### config.mk
export PLATFORM = ihp-sg13g2
export DESIGN_NAME = tt_um_addon_hypot
export DESIGN_NICKNAME = d
export VERILOG_FILES = /design/src/rtl/tt_um_addon_hypot.sv
export SDC_FILE = /design/constraint.sdc
export NUM_CORES = 1
export LEC_CHECK = 0
export BUFFER_PORTS_ARGS = -buffer_cell sg13g2_buf_2
export CORE_ASPECT_RATIO = 2
export CORE_MARGIN = 17
export CORE_UTILIZATION = 30
export CTS_CLUSTER_DIAMETER = 150
export CTS_CLUSTER_SIZE = 8
export DETAILED_ROUTE_END_ITERATION = 10
export PLACE_DENSITY = 0.52
export SYNTH_ARGS = -nofsm -noshare
export SYNTH_HDL_FRONTEND = slang
export SYNTH_SLANG_ARGS = --single-unit
### constraint.sdc
create_clock -name clk -period 3.6 [get_ports clk]
set_clock_uncertainty 0.05 [all_clocks]
set_input_delay 0.54 -clock clk [delete_from_list [all_inputs] [get_ports clk]]
set_output_delay 0.54 -clock clk [all_outputs]
set_load 0.02 [all_outputs]
### src/rtl/tt_um_addon_hypot.sv
// Integer hypotenuse engine: floor(sqrt(x*x + y*y)), saturated to 8 bits.
// Free-running load/square/restoring-root/done loop, one result per 12 clocks.
module tt_um_addon_hypot (
    input  logic       clk,
    input  logic       rst_n,
    input  logic       ena,
    input  logic [7:0] ui_in,
    input  logic [7:0] uio_in,
    output logic [7:0] uo_out,
    output logic [7:0] uio_out,
    output logic [7:0] uio_oe
);

    typedef enum logic [1:0] {
        LOAD,
        SQUARE,
        ROOT,
        DONE
    } state_t;

    state_t      state_q;
    logic [7:0]  x_q;
    logic [7:0]  y_q;
    logic [16:0] sum_q;
    logic [8:0]  root_q;
    logic [3:0]  cnt_q;

    logic [8:0]  cand;
    logic [17:0] cand_sq;
    logic [16:0] x_sq;
    logic [16:0] y_sq;
    logic        unused_ok;

    assign uio_out   = 8'h00;
    assign uio_oe    = 8'h00;
    assign unused_ok = ena;

    // 511^2 fits in 18 bits, so the candidate square never truncates
    always_comb begin
        cand    = root_q | (9'd1 << cnt_q);
        cand_sq = {9'd0, cand} * {9'd0, cand};
        x_sq    = {9'd0, x_q} * {9'd0, x_q};
        y_sq    = {9'd0, y_q} * {9'd0, y_q};
    end

    always_ff @(posedge clk or negedge rst_n) begin
        if (!rst_n) begin
            state_q <= LOAD;
            x_q     <= 8'd0;
            y_q     <= 8'd0;
            sum_q   <= 17'd0;
            root_q  <= 9'd0;
            cnt_q   <= 4'd0;
            uo_out  <= 8'd0;
        end else begin
            unique case (state_q)
                LOAD: begin
                    x_q     <= ui_in;
                    y_q     <= uio_in;
                    state_q <= SQUARE;
                end
                SQUARE: begin
                    sum_q   <= x_sq + y_sq;
                    root_q  <= 9'd0;
                    cnt_q   <= 4'd8;
                    state_q <= ROOT;
                end
                ROOT: begin
                    if (cand_sq <= {1'b0, sum_q}) begin
                        root_q <= cand;
                    end
                    if (cnt_q == 4'd0) begin
                        state_q <= DONE;
                    end else begin
                        cnt_q <= cnt_q - 4'd1;
                    end
                end
                DONE: begin
                    uo_out  <= root_q[8] ? 8'hFF : root_q[7:0];
                    state_q <= LOAD;
                end
                default: state_q <= LOAD;
            endcase
        end
    end

endmodule

Yosys cells after proc, flatten, opt, wreduce, memory -nomap -nowiden. Index checks and enable logic that the tools add are counted. W data, S select, Z words.

Output and inout bits: 24. Register bits after elaboration: 56. Logic and storage cells: 33.

Shifts and indexed selects: 1. Reduce and logical (&&, ||, !) cells: 5. $lt $le $gt $ge: 1. Bitwise operators: 1. $mul: 3. Eq/ne operators: 6. $add $sub $neg: 2. Mux-type cells: 7.

Operators by type and width (number): $mul A8 B8 Y16 (2); $le A18 B17 Y1 (1); $mul A9 B9 Y18 (1); $pmux W9 S2 (1); $add A16 B16 Y17 (1); $mux W9 (1); $or A9 B9 Y9 (1); $shl A1 B4 Y9 const A (1); $mux W8 (1); $pmux W2 S4 (1); $pmux W4 S2 (1); $ne A2 B2 Y1 const B (3); $eq A2 B2 Y1 const B (2); $logic_not A4 Y1 (1); $mux W4 (1); $reduce_and A2 Y1 (2); $sub A4 B1 Y4 const B (1); $eq A2 B1 Y1 const B (1); $logic_not A2 Y1 (1); $mux W2 (1); $reduce_bool A2 Y1 (1).

Longest topological paths before layout. Gate-level depths: netlist (run 1).

Depth in word-level cells: 6. Mapped depth: 29. Gate-level depth less buffers: 18.

Worst setup path after synthesis (run 1). OpenSTA, ideal clock, no wires.

Kind: register -> register. From: reg cnt_q[2]. To: reg root_q[3]. Period minus slack after synthesis: 3.147 ns. Path slack: 0.453 ns. Library setup time: 0.128 ns. Arrival: 2.969 ns. Required time: 3.422 ns. Buffers on the path: 8. Cell stages (with the launch flop): 27. Cell sequence: dfrbpq_1 > buf_8 > nand2b_2 > mux2_1 > o21ai_1 > buf_2 > xor2_1 > mux2_1 > buf_2 > xor2_1 > a21o_1 > buf_2 > a21o_1 > buf_4 > a221oi_1 > a221oi_1 > buf_4 > or4_1 > a21o_1 > a21oi_1 > a21oi_1 > a22oi_1 > buf_2 > and4_1 > buf_8 > o21ai_1 > o21ai_1.

Cells in the longest elaborated chain, start to end: 6.

RTL lines: start: declaration (RTL line 26) `logic [3:0] cnt_q;`; start signal: assignment (RTL line 75) `cnt_q <= cnt_q - 4'd1;`; $shl A1 B4 Y9 * (RTL line 40) `cand = root_q | (9'd1 << cnt_q);`; $or A9 B9 Y9 * (RTL line 40); $mul A9 B9 Y18 (RTL line 41) `cand_sq = {9'd0, cand} * {9'd0, cand};`; $le A18 B17 Y1 (RTL line 69) `if (cand_sq <= {1'b0, sum_q}) begin`; $ne A2 B2 Y1 (no source line); $reduce_and A2 Y1 (no source line); end signal: assignment (RTL line 70) `root_q <= cand;`; end: declaration (RTL line 25) `logic [8:0] root_q;`.

Mark *: on every way between the ends. The rest lies on a longest branch, timed or not. The select of a mux whose other input is x is not followed. A chain may end at the register's enable or synchronous reset.

Final worst setup path (run 1).
From: reg cnt_q[1]. To: reg root_q[4].

Same word-level chain as after synthesis.

==> tab_implementation.tex, run 1 <==
\begin{tabular}{lr}
\hline
Metric & Value \\
\hline
\multicolumn{2}{l}{\textbf{Status}} \\
\quad Result of the run & finished, final reports clean \\
\multicolumn{2}{l}{\textbf{Synth}} \\
\quad Area of the mapped netlist & 0.02118 mm² \\
\quad Mean instance size in the synthesized netlist & between 10 and 15 µm² \\
\quad Cell taking the most area after synthesis & dfrbpq\_1 \\
\quad Xor and xnor area share after synthesis & 0.1001 \\
\quad Seq/Total Area, Yosys & 0.1296 \\
\quad Number of warnings printed during yosys synthesis & 1 \\
\quad Instance count of the mapped netlist & approximately 1900 \\
\quad Synthesized-area fraction occupied by and/or/nand/nor cells & 0.3494 \\
\quad Biggest area contributors in the synthesized netlist & dfrbpq\_1 13\%, o21ai\_1 8.1\%, xnor2\_1 7.3\% \\
\quad Most used standard cells in the synthesized netlist & 210 x nand2\_1, 188 x o21ai\_1, 140 x a21oi\_1 \\
\quad Mux cell area share after synthesis & 0.03273 \\
\quad Number of distinct standard cells referenced by the synthesized netlist & a little over 40 \\
\quad Fraction of the mapped netlist area in compound gates & 0.2479 \\
\quad Post-synth top area share & 0.1296 \\
\quad Count leader, synth & nand2\_1 \\
\quad Largest family of logic cells by synthesized area & simple AND/OR/NAND/NOR gates \\
\quad Post-synthesis register bit count & 56 \\
\quad Commonest register cell after synthesis & dfrbpq\_1 \\
\multicolumn{2}{l}{\textbf{Setup path}} \\
\quad Critical path endpoint category & flop \\
\quad Delay contributed by the slowest stage of the critical path & 0.23 ns \\
\quad Crit-path most repeated cell & buf\_2 \\
\quad Required time of the worst setup path & 3.59 ns \\
\quad Worst-path fanout max & 8 \\
\quad Cell depth of the worst flop-to-flop path & 26 \\
\quad Slowest-stage cell, CP & dfrbpq\_2 \\
\quad Critical path launch point type & flop \\
\quad Data arrival at the endpoint of the critical path & roughly 3.5 ns \\
\quad Crit Path Class & reg2reg \\
\multicolumn{2}{l}{\textbf{Layout}} \\
\quad Share of the core filled with cells & 0.3389 \\
\quad Fraction of layout cells with a size suffix above 1 & 0.09755 \\
\quad Number of standard cells in the layout, taps in and fillers out & roughly 2200 \\
\quad Design area & 0.02350 mm² \\
\quad Antenna diode instance count & 0 \\
\quad Area Growth Syn to Fin & 10.99\% \\
\quad Total Nets Final & 2184 \\
\multicolumn{2}{l}{\textbf{Global route}} \\
\quad Pin count of the biggest net entering global routing & 9 \\
\quad Leftover overflow at the end of global routing & 0 \\
\quad Initial antenna violation count & 0 \\
\quad Wire length of the first global-routing pass & just under 90000 µm \\
\quad Via count of the first global-routing pass & roughly 13000 \\
\quad Total GRT Usage & 0.08160 \\
\multicolumn{2}{l}{\textbf{Placement}} \\
\quad Placed instance count & 2100 \\
\quad Placed cell area & 0.02242 mm² \\
\quad Pre-CTS setup slack & -0.06916 ns \\
\quad Input/output buffers & 25 \\
\quad Routability Congestion & 0.5228 \\
\quad Half-perimeter wire length of the detailed placement result & about 50000 µm \\
\multicolumn{2}{l}{\textbf{Pwr}} \\
\quad Power density over the cells & approximately 340 mW/mm² \\
\quad Leak Pwr & slightly below 3000 nW \\
\quad Total Power Consumption & roughly 8 mW \\
\quad Maximum ir drop on the vdd rail & 16.41 mV \\
\multicolumn{2}{l}{\textbf{Clocking}} \\
\quad Clock latency reported for the late side of the worst-skew pair & 0.17 ns \\
\quad Clock tree from TritonCTS & done \\
\quad Number of buffers added by the clock tree synthesis step & 9 \\
\quad CTS H-tree lvls & 3 \\
\quad CTS Sinks & 56 \\
\quad Clock-pin slew on the worst setup and hold paths & 0.03 ns \\
\quad Buffer type at the clock tree root & buf\_16 \\
\quad Clock tree buffer depth & 2 \\
\quad Total of hold buffers inserted after clock tree synthesis & 0 \\
\multicolumn{2}{l}{\textbf{Route}} \\
\quad Number of DRC markers after the initial detailed-route iteration & between 1000 and 1500 \\
\quad DR vias & 14310 \\
\quad Number of DRC violations after detailed routing & 0 \\
\quad Detailed Route WL & 57250 µm \\
\quad Vias per Instance & between 6 and 7 \\
\quad Metal3 routed wirelength & 16690 µm \\
\quad Remaining number of nets flagged by the antenna check after routing & 0 \\
\quad Per-cell routed wire length & $\sim$26 µm \\
\quad WL Metal4 & around 6800 µm \\
\quad Drt pass-1 iters & 5 \\
\quad Metal2 routed wirelength after detailed routing & between 30000 and 40000 µm \\
\multicolumn{2}{l}{\textbf{Floorplanning}} \\
\quad Count of inserted tapcells & 0 \\
\quad Initial cell density of the core & 0.3054 \\
\quad Std-Cell Rows & about 100 \\
\quad Number of top-level pins & 43 \\
\quad Vertical die dimension & between 400 and 500 µm \\
\quad Die Span X & 221.9 µm \\
\quad Placeable core region & 0.06935 mm² \\
\quad Total die area & $\sim$0.09 mm² \\
\multicolumn{2}{l}{\textbf{STA}} \\
\quad Worst rel slew slack & 0.8579 \\
\quad Unrepaired setup endpoints after global routing & yes \\
\quad Max Freq & around 280 MHz \\
\quad Worst path setup slack after routing & roughly 0.075 ns \\
\quad Period minus WS final & 3.525 ns \\
\quad Portion of the clock cycle consumed by the worst path in the final layout & 0.9792 \\
\quad Max Slew Vio Count & 0 \\
\quad Worst hold-check slack & 0.2302 ns \\
\quad Count of final setup violators & 0 \\
\quad Number of hold violations in the final report & 0 \\
\quad Max-fanout violation count & 0 \\
\quad Slew at the pin closest to its max-slew limit & 0.3563 ns \\
\quad Aggregate negative setup slack & 0 ns \\
\multicolumn{2}{l}{\textbf{Min path}} \\
\quad Min-Delay Path Depth & 2 \\
\quad Path category of the worst min-delay check & reg2reg \\
\multicolumn{2}{l}{\textbf{Job}} \\
\quad Max-cap check violation count & 0 \\
\hline
\end{tabular}
-- placed cells by master, fill, tap and decap left out, types with 47 or more instances in the layout --
cell / netlist / routed
nand2_1: 210 / 203
o21ai_1: 188 / 188
dfrbpq_1: 56 / 49
nand2b_1: 50 / 50
buf_2: 76 / 101
a21oi_1: 140 / 134
a21o_1: 58 / 56
nand3_1: 78 / 78
nor2_1: 124 / 120
inv_1: 49 / 49
nor3_1: 54 / 50
xnor2_1: 106 / 106
and2_1: 59 / 57
a221oi_1: 47 / 47
a22oi_1: 64 / 64
buf_1: 130 / 398
-- critical path: cells and delay by family (launching register included) --
family,cells,cell delay (ns)
and+or+nand+nor,10,1.10
buffers and inverters,8,0.93
AOI/OAI and AO/OA,7,0.92
DFF,1,0.23
muxes,1,0.16
-- timing repair --
item / CTS / global route
gates cloned: 0 / 0
pin swaps: 5 / 61
endpoints found under the setup margin: 8 / 13
gates resized for setup: 4 / 54
setup buffers: 1 / 53
-- report_power, final --
part           total, mW  switching, mW  internal [mW]
combinational       6.23           3.46           2.77
sequential          1.18         0.0981           1.08
clock              0.565          0.199          0.364
total               7.97           3.76           4.21
-- registers in the layout, indices dropped and copies added (netlist names) --
register	cells
sum_q	17
root_q	9
state_q	2
y_q	8
x_q	8
cnt_q	4
uo_out	8
-- kinds of logic (layout without fill, tap and decap cells) --
logic type / count (synthesis) / in the layout
xor+xnor: 146 / 146
mux: 36 / 36
buf+inv: 309 / 587
simple gates: 814 / 814
other cells: 1 / 16
flops: 56 / 56
compound gates: 508 / 508
-- layout make-up --
cell class,count,area [µm²]
inverters,49,266.7
tie cells,16,116.1
multi-input cells,1504,15600
flip-flops and latches,56,2756
clock buffers,9,408.2
fillers,4863,45840
repair buffers,529,4358
-- path summary, 6_finish.rpt --
path | slack (ns) | from | to
setup reg to reg | 0.07 | cnt_q[1]$_DFFE_PN0P_ | root_q[4]$_DFFE_PN0P_
min in group asynchronous | 0.56 | rst_n | y_q[0]$_DFFE_PN0P_
max in group asynchronous | 2.10 | rst_n | sum_q[11]$_DFFE_PN0P_
hold / removal | 0.23 | sum_q[4]$_DFFE_PN0P_ | sum_q[4]$_DFFE_PN0P_
hold reg to reg | 0.23 | sum_q[4]$_DFFE_PN0P_ | sum_q[4]$_DFFE_PN0P_
setup / recovery | 0.07 | cnt_q[1]$_DFFE_PN0P_ | root_q[4]$_DFFE_PN0P_
-- per-layer routing --
metal	global-route usage	up-vias	share of wire
Metal5	0	-	0.000070
Metal3	0.08356	708	0.29
Metal1	-	7078	-
Metal4	0.01446	4	0.12
Metal2	0.2459	6519	0.59
(Power assumes the default switching activity.)
==> inputs of run 2 (changes only) <==
--- a/config.mk
+++ b/config.mk
@@ -13,6 +13,8 @@
 export CTS_CLUSTER_SIZE = 8
 export DETAILED_ROUTE_END_ITERATION = 10
 export PLACE_DENSITY = 0.52
+export REMOVE_ABC_BUFFERS = 1
+export SKIP_LAST_GASP = 1
 export SYNTH_ARGS = -nofsm -noshare
 export SYNTH_HDL_FRONTEND = slang
 export SYNTH_SLANG_ARGS = --single-unit
==> tab_implementation.tex, run 2 (synthesis results as in run 1) <==
\begin{tabular}{lr}
\hline
Metric & Value \\
\hline
\multicolumn{2}{l}{\textbf{Status}} \\
\quad Result of the run & finished, final reports clean (unchanged) \\
\multicolumn{2}{l}{\textbf{Route}} \\
\quad Number of DRC markers after the initial detailed-route iteration & 1207 (was 1238) \\
\quad Vias per Instance & 6.528 (was 6.615) \\
\quad DR vias & 14620 (was 14310) \\
\quad Detailed Route WL & 59070 µm (was 57250 µm) \\
\quad Remaining number of nets flagged by the antenna check after routing & 0 (unchanged) \\
\quad Number of DRC violations after detailed routing & 0 (unchanged) \\
\quad Drt pass-1 iters & 5 (unchanged) \\
\quad Per-cell routed wire length & 26.37 µm (was 26.47 µm) \\
\multicolumn{2}{l}{\textbf{Clocking}} \\
\quad Total of hold buffers inserted after clock tree synthesis & 0 (unchanged) \\
\quad Clock-pin slew on the worst setup and hold paths & 0.03 ns (about the same) \\
\quad Clock tree from TritonCTS & done (unchanged) \\
\quad Number of buffers added by the clock tree synthesis step & 9 (unchanged) \\
\quad CTS H-tree lvls & 3 (unchanged) \\
\quad Clock tree buffer depth & 2 (unchanged) \\
\quad Buffer type at the clock tree root & buf\_16 (unchanged) \\
\quad CTS Sinks & 56 (unchanged) \\
\quad Clock latency reported for the late side of the worst-skew pair & 0.17 ns (about the same) \\
\multicolumn{2}{l}{\textbf{Floorplanning}} \\
\quad Vertical die dimension & 409.7 µm (unchanged) \\
\quad Number of top-level pins & 43 (unchanged) \\
\quad Placeable core region & 0.06935 mm² (unchanged) \\
\quad Initial cell density of the core & 0.3054 (unchanged) \\
\quad Die Span X & 221.9 µm (unchanged) \\
\quad Total die area & 0.09090 mm² (unchanged) \\
\quad Std-Cell Rows & 98 (unchanged) \\
\quad Count of inserted tapcells & 0 (unchanged) \\
\multicolumn{2}{l}{\textbf{Pwr}} \\
\quad Sequential Power Share & 0.141 (was 0.148) \\
\quad Maximum ir drop on the vdd rail & 20.48 mV (was 16.41 mV) \\
\quad Sw power & 3.888 mW (was 3.759 mW) \\
\quad Switching fraction of total power & 0.4609 (was 0.4714) \\
\quad Total Power Consumption & 8.434 mW (was 7.975 mW) \\
\quad Portion of total power attributed to the clock network & 0.068 (was 0.071) \\
\quad Relative contribution of combinational cells to total power & 0.792 (was 0.781) \\
\quad Internal power component & 4.544 mW (was 4.212 mW) \\
\quad Leak Pwr & 2877 nW (was 2927 nW) \\
\quad Power density over the cells & 347.8 mW/mm² (was 339.3 mW/mm²) \\
\multicolumn{2}{l}{\textbf{Setup path}} \\
\quad Reg2reg start & cnt\_q[2]\$\_DFFE\_PN0P\_ (was cnt\_q[1]\$\_DFFE\_PN0P\_) \\
\quad Critical path endpoint category & flop (unchanged) \\
\quad Worst-path fanout max & 8 (unchanged) \\
\quad Critical path launch point type & flop (unchanged) \\
\quad Crit Path Class & reg2reg (unchanged) \\
\quad Slowest-stage cell, CP & mux2\_2 (was dfrbpq\_2) \\
\quad CP Launch Point & cnt\_q[2]\$\_DFFE\_PN0P\_ (was cnt\_q[1]\$\_DFFE\_PN0P\_) \\
\quad Delay contributed by the slowest stage of the critical path & 0.26 ns (was 0.23 ns) \\
\quad Crit-path most repeated cell & a21o\_1 (was buf\_2) \\
\quad Required time of the worst setup path & 3.60 ns (was 3.59 ns) \\
\quad Data arrival at the endpoint of the critical path & 3.50 ns (was 3.52 ns) \\
\multicolumn{2}{l}{\textbf{Layout}} \\
\quad Largest registers & sum\_q: 17 flops, root\_q: 9 flops (unchanged) \\
\quad Total Nets Final & 2261 (was 2184) \\
\quad Total area of multi-input combinational cells & 0.01568 mm² (was 0.01560 mm²) \\
\quad Area Growth Syn to Fin & 14.51\% (was 10.99\%) \\
\quad Highest-count cells in the layout ignoring fill and taps & 442 x buf\_1, 198 x nand2\_1, 188 x o21ai\_1 (was 398 x buf\_1, 203 x nand2\_1, 188 x o21ai\_1) \\
\quad Flip-flop count of the largest register after layout & 17 (unchanged) \\
\quad Fraction of layout cells with a size suffix above 1 & 0.1183 (was 0.09755) \\
\quad \# fillers & 4899 (was 4863) \\
\quad Combined flip-flop and latch cell area & 0.002758 mm² (was 0.002756 mm²) \\
\quad Top reg by flops & sum\_q (unchanged) \\
\quad Commonest non-fill, non-tap cell in the layout & buf\_1 (unchanged) \\
\quad Share of the core filled with cells & 0.3497 (was 0.3389) \\
\quad Number of standard cells in the layout, taps in and fillers out & 2240 (was 2163) \\
\quad Antenna diode instance count & 0 (unchanged) \\
\multicolumn{2}{l}{\textbf{STA}} \\
\quad Worst rel slew slack & 0.8583 (was 0.8579) \\
\quad Count of final setup violators & 0 (unchanged) \\
\quad Max Freq & 286.2 MHz (was 283.7 MHz) \\
\quad Number of hold violations in the final report & 0 (unchanged) \\
\quad Portion of the clock cycle consumed by the worst path in the final layout & 0.9707 (was 0.9792) \\
\quad Max Slew Vio Count & 0 (unchanged) \\
\quad Slew at the pin closest to its max-slew limit & 0.3553 ns (was 0.3563 ns) \\
\quad Period minus WS final & 3.494 ns (was 3.525 ns) \\
\quad Unrepaired setup endpoints after global routing & yes (unchanged) \\
\quad Max-fanout violation count & 0 (unchanged) \\
\quad Aggregate negative setup slack & 0 ns (unchanged) \\
\multicolumn{2}{l}{\textbf{Placement}} \\
\quad Input/output buffers & 25 (unchanged) \\
\quad Half-perimeter wire length of the detailed placement result & 49620 µm (was 48590 µm) \\
\quad Placed instance count & 2147 (was 2100) \\
\quad Routability Congestion & 0.4816 (was 0.5228) \\
\multicolumn{2}{l}{\textbf{Min path}} \\
\quad Path category of the worst min-delay check & reg2reg (unchanged) \\
\quad Source of the worst hold timing path & sum\_q[15]\$\_DFFE\_PN0P\_ (was sum\_q[4]\$\_DFFE\_PN0P\_) \\
\multicolumn{2}{l}{\textbf{Job}} \\
\quad Max-cap check violation count & 0 (unchanged) \\
\multicolumn{2}{l}{\textbf{Global route}} \\
\quad Wire length of the first global-routing pass & 88320 µm (was 86720 µm) \\
\quad Via count of the first global-routing pass & 12870 (was 12670) \\
\quad Pin count of the biggest net entering global routing & 9 (unchanged) \\
\quad Total GRT Usage & 0.08360 (was 0.08160) \\
\quad Leftover overflow at the end of global routing & 0 (unchanged) \\
\quad Initial antenna violation count & 0 (unchanged) \\
\hline
\end{tabular}
[run 2: cell count changes in the layout (fill, tap and decap cells not counted), sizes merged]
cell	change
buf	+77
[run 2: through the flow]
stage / cell area (µm²) / setup slack, ns / hold slack, ns
after floorplan: 18590 / -0.1904 / 0.2124
after global placement: 22730 / -0.02516 / 0.2246
after detailed placement: 22730 / -0.04296 / 0.2280
after CTS: 23260 / 0.00003442 / 0.2361
after global routing: 24250 / -0.1665 / 0.2592
final: 24250 / 0.1056 / 0.2348
[run 2: timing repair]
item,in CTS,in global routing
pin swaps,9,108
endpoints found under the hold margin,0,0
setup buffers,11,74
gates resized for setup,7,99
setup endpoints to repair,8,12
[run 2: worst paths after layout]
check	end	slack, ns	cells past startpoint
worst max-delay path	root_q[5]$_DFFE_PN0P_	0.11	25
worst min-delay path	sum_q[15]$_DFFE_PN0P_	0.23	2
worst max register to register	root_q[5]$_DFFE_PN0P_	0.11	25
worst min register to register	sum_q[15]$_DFFE_PN0P_	0.23	2
max in group asynchronous	root_q[6]$_DFFE_PN0P_	2.04	5
min in group asynchronous	x_q[1]$_DFFE_PN0P_	0.57	1
[run 2: final cells by class]
cell class / count / share of cell area
clock buffer: 9 / 0.01684
tie: 16 / 0.004789
inverter: 49 / 0.01107
multi-input combinational: 1504 / 0.6466
sequential: 56 / 0.1137
timing repair buffer: 606 / 0.2070
[run 2: layer usage]
metal,track usage,up-vias,routed length (µm)
Metal5,0,-,12
Metal4,0.01583,2,7321
Metal3,0.08371,725,17020
Metal2,0.2533,6670,34720
Metal1,-,7226,-
[run 2: critical path, delay by kind of cell (launching register included)]
kind / cells / cell delay (ns)
muxes: 2 / 0.39
buffers and inverters: 7 / 0.75
and+or+nand+nor: 7 / 0.68
xor gates and xnor gates: 2 / 0.37
AOI/OAI and AO/OA: 7 / 0.95
DFF: 1 / 0.19
[run 2: power by group through the flow]
| stage | sequential, mW | combinational [mW] | clock [mW] |
|---|---|---|---|
| after global routing | 1.21 | 7.32 | 0.606 |
| after global placement | 1.19 | 5.88 | 0 |
| after detailed placement | 1.19 | 5.97 | 0 |
| after CTS | 1.18 | 6.04 | 0.580 |
| final | 1.19 | 6.68 | 0.570 |
| after floorplan | 1.24 | 3.53 | 0 |
==> inputs of run 3 (changes only) <==
--- a/config.mk
+++ b/config.mk
@@ -6,12 +6,14 @@
 export NUM_CORES = 1
 export LEC_CHECK = 0
 export BUFFER_PORTS_ARGS = -buffer_cell sg13g2_buf_2
+export CAP_MARGIN = 20
 export CORE_ASPECT_RATIO = 2
 export CORE_MARGIN = 17
 export CORE_UTILIZATION = 30
 export CTS_CLUSTER_DIAMETER = 150
 export CTS_CLUSTER_SIZE = 8
 export DETAILED_ROUTE_END_ITERATION = 10
+export MAX_ROUTING_LAYER = Metal4
 export PLACE_DENSITY = 0.52
 export REMOVE_ABC_BUFFERS = 1
 export SKIP_LAST_GASP = 1
==> tab_implementation.tex, run 3 (synthesis results as in run 1) <==
\begin{tabular}{lr}
\hline
Metric & Value \\
\hline
\multicolumn{2}{l}{\textbf{Status}} \\
\quad Result of the run & finished, final reports clean (unchanged) \\
\multicolumn{2}{l}{\textbf{Setup path}} \\
\quad Critical path launch point type & flop (unchanged) \\
\quad Required time of the worst setup path & 3.59 ns (was 3.60 ns) \\
\quad Critical path endpoint category & flop (unchanged) \\
\quad Crit Path Class & reg2reg (unchanged) \\
\quad Worst-path fanout max & 8 (unchanged) \\
\quad Slowest-stage cell, CP & a221oi\_1 (was mux2\_2) \\
\quad Delay contributed by the slowest stage of the critical path & 0.22 ns (was 0.26 ns) \\
\quad Data arrival at the endpoint of the critical path & 3.48 ns (was 3.50 ns) \\
\quad Worst setup slack for register-to-register paths & 0.12 ns (was 0.11 ns) \\
\quad Crit-path most repeated cell & buf\_2 (was a21o\_1) \\
\multicolumn{2}{l}{\textbf{STA}} \\
\quad Number of hold violations in the final report & 0 (unchanged) \\
\quad Worst rel slew slack & 0.8679 (was 0.8583) \\
\quad Count of final setup violators & 0 (unchanged) \\
\quad Period minus WS final & 3.481 ns (was 3.494 ns) \\
\quad Unrepaired setup endpoints after global routing & yes (unchanged) \\
\quad Portion of the clock cycle consumed by the worst path in the final layout & 0.9671 (was 0.9707) \\
\quad Max Freq & 287.2 MHz (was 286.2 MHz) \\
\quad Slew at the pin closest to its max-slew limit & 0.3313 ns (was 0.3553 ns) \\
\quad Max Slew Vio Count & 0 (unchanged) \\
\quad Worst path setup slack after routing & 0.1185 ns (was 0.1056 ns) \\
\quad Max-fanout violation count & 0 (unchanged) \\
\multicolumn{2}{l}{\textbf{Floorplanning}} \\
\quad Total die area & 0.09090 mm² (unchanged) \\
\quad Number of top-level pins & 43 (unchanged) \\
\quad Std-Cell Rows & 98 (unchanged) \\
\quad Count of inserted tapcells & 0 (unchanged) \\
\quad Placeable core region & 0.06935 mm² (unchanged) \\
\quad Die Span X & 221.9 µm (unchanged) \\
\quad Vertical die dimension & 409.7 µm (unchanged) \\
\quad Initial cell density of the core & 0.3054 (unchanged) \\
\multicolumn{2}{l}{\textbf{Pwr}} \\
\quad Relative contribution of combinational cells to total power & 0.788 (was 0.792) \\
\quad Portion of total power attributed to the clock network & 0.069 (was 0.068) \\
\quad Maximum ir drop on the vdd rail & 20.37 mV (was 20.48 mV) \\
\quad Switching fraction of total power & 0.4626 (was 0.4609) \\
\quad Sw power & 3.836 mW (was 3.888 mW) \\
\quad Power density over the cells & 342.7 mW/mm² (was 347.8 mW/mm²) \\
\quad Internal power component & 4.452 mW (was 4.544 mW) \\
\quad Leak Pwr & 2882 nW (was 2877 nW) \\
\quad Total Power Consumption & 8.291 mW (was 8.434 mW) \\
\quad Sequential Power Share & 0.143 (was 0.141) \\
\multicolumn{2}{l}{\textbf{Placement}} \\
\quad Input/output buffers & 25 (unchanged) \\
\quad Half-perimeter wire length of the detailed placement result & 49620 µm (unchanged) \\
\quad Routability Congestion & 0.5964 (was 0.4816) \\
\quad Pre-CTS setup slack & -0.04296 ns (unchanged) \\
\quad Placed instance count & 2147 (unchanged) \\
\multicolumn{2}{l}{\textbf{Global route}} \\
\quad Metal4 usage in global routing & 0.01866 (was 0.01583) \\
\quad Most congested layer reported by global routing & Metal2 (unchanged) \\
\quad Wire length of the first global-routing pass & 88550 µm (was 88320 µm) \\
\quad Total GRT Usage & 0.1153 (was 0.08360) \\
\quad Initial antenna violation count & 0 (unchanged) \\
\quad Grt Metal2 use & 0.2512 (was 0.2533) \\
\quad Pin count of the biggest net entering global routing & 9 (unchanged) \\
\quad Via count of the first global-routing pass & 12940 (was 12870) \\
\quad Leftover overflow at the end of global routing & 0 (unchanged) \\
\quad GR Util Metal3 & 0.08348 (was 0.08371) \\
\multicolumn{2}{l}{\textbf{Clocking}} \\
\quad Number of buffers added by the clock tree synthesis step & 9 (unchanged) \\
\quad Total of hold buffers inserted after clock tree synthesis & 0 (unchanged) \\
\quad CTS H-tree lvls & 3 (unchanged) \\
\quad Clock-pin slew on the worst setup and hold paths & 0.03 ns (about the same) \\
\quad CTS Sinks & 56 (unchanged) \\
\quad Clock latency reported for the late side of the worst-skew pair & 0.18 ns (was 0.17 ns) \\
\quad Clock tree from TritonCTS & done (unchanged) \\
\quad Buffer type at the clock tree root & buf\_16 (unchanged) \\
\quad Clock tree buffer depth & 2 (unchanged) \\
\multicolumn{2}{l}{\textbf{Route}} \\
\quad Vias per Instance & 6.568 (was 6.528) \\
\quad Detailed Route WL & 58920 µm (was 59070 µm) \\
\quad Per-cell routed wire length & 26.35 µm (was 26.37 µm) \\
\quad DR vias & 14690 (was 14620) \\
\quad Remaining number of nets flagged by the antenna check after routing & 0 (unchanged) \\
\quad Number of DRC markers after the initial detailed-route iteration & 1115 (was 1207) \\
\quad Drt pass-1 iters & 5 (unchanged) \\
\quad Number of DRC violations after detailed routing & 0 (unchanged) \\
\multicolumn{2}{l}{\textbf{Layout}} \\
\quad Number of standard cells in the layout, taps in and fillers out & 2236 (was 2240) \\
\quad Area Growth Syn to Fin & 14.27\% (was 14.51\%) \\
\quad Top reg by flops & sum\_q (unchanged) \\
\quad Largest registers & sum\_q: 17 flops, root\_q: 9 flops (unchanged) \\
\quad Flip-flop count of the largest register after layout & 17 (unchanged) \\
\quad Highest-count cells in the layout ignoring fill and taps & 440 x buf\_1, 199 x nand2\_1, 188 x o21ai\_1 (was 442 x buf\_1, 198 x nand2\_1, 188 x o21ai\_1) \\
\quad Commonest non-fill, non-tap cell in the layout & buf\_1 (unchanged) \\
\quad Fraction of layout cells with a size suffix above 1 & 0.1172 (was 0.1183) \\
\quad Antenna diode instance count & 0 (unchanged) \\
\quad Total Nets Final & 2257 (was 2261) \\
\multicolumn{2}{l}{\textbf{Job}} \\
\quad Max-cap check violation count & 0 (unchanged) \\
\multicolumn{2}{l}{\textbf{Min path}} \\
\quad Path category of the worst min-delay check & reg2reg (unchanged) \\
\hline
\end{tabular}
run 3: cell count changes in the layout (fill, tap and decap cells not counted):
cell and change:
a21oi_1 -1, a21oi_2 +1, and2_1 +2, and2_2 -2, buf_1 -2, buf_4 -1
buf_8 -1, nand2_1 +1, nand2_2 -1, nor2_1 -1, nor2_2 +1
run 3: worst max-delay path, delay by kind of cell, from the launching register on:
family	cells	cell delay (ns)
AND/OR/NAND/NOR	9	0.82
buffers and inverters	10	1.08
flip-flops	1	0.19
multiplexers	1	0.13
AO/OA/AOI/OAI	8	1.07
run 3: final cells by class:
| type | count | area [µm²] |
|---|---|---|
| clock buffers | 9 | 408.2 |
| repair buffers | 602 | 4966 |
| multi-input cells | 1504 | 15680 |
| fillers | 4886 | 45150 |
| flip-flops and latches | 56 | 2758 |
| inverters | 49 | 268.5 |
| tie cells | 16 | 116.1 |
run 3: final timing paths:
kind | from | depth (start not counted) | to
max in group asynchronous | rst_n | 5 | root_q[7]$_DFFE_PN0P_
max | cnt_q[2]$_DFFE_PN0P_ | 28 | root_q[4]$_DFFE_PN0P_
min in group asynchronous | rst_n | 1 | x_q[1]$_DFFE_PN0P_
max reg2reg | cnt_q[2]$_DFFE_PN0P_ | 28 | root_q[4]$_DFFE_PN0P_
min reg2reg | sum_q[15]$_DFFE_PN0P_ | 2 | sum_q[15]$_DFFE_PN0P_
min | sum_q[15]$_DFFE_PN0P_ | 2 | sum_q[15]$_DFFE_PN0P_
run 3: power groups by stage:
stage	Sequential [mW]	Combinational, mW	Clock, mW
after floorplan	1.24	3.53	0
after global placement	1.19	5.88	0
after detailed placement	1.19	5.97	0
after CTS	1.18	6.04	0.580
after global routing	1.20	7.19	0.607
final	1.18	6.54	0.571
run 3: timing repair:
action	CTS	global route
setup buffers	11	70
pin swaps	9	106
setup endpoints to repair	8	12
resized for setup	7	92
run 3: metrics by stage:
step           hold slack, ns  cell area (µm²)  setup TNS, ns    util
6_report               0.2350            24200              0  0.3489
5_1_grt                0.2592            24200         -1.090  0.3489
2_1_floorplan          0.2124            18590         -1.480       -
4_1_cts                0.2361            23260              0  0.3354
3_5_place_dp           0.2280            22730        -0.3065  0.3278
3_3_place_gp           0.2246            22730        -0.1565  0.3278
run 3: per-layer routing:
| layer | wire [µm] | up-vias |
|---|---|---|
| Metal5 | 0 | - |
| Metal2 | 33990 | 6665 |
| Metal3 | 16970 | 807 |
| Metal4 | 7969 | 0 |
| Metal1 | - | 7213 |
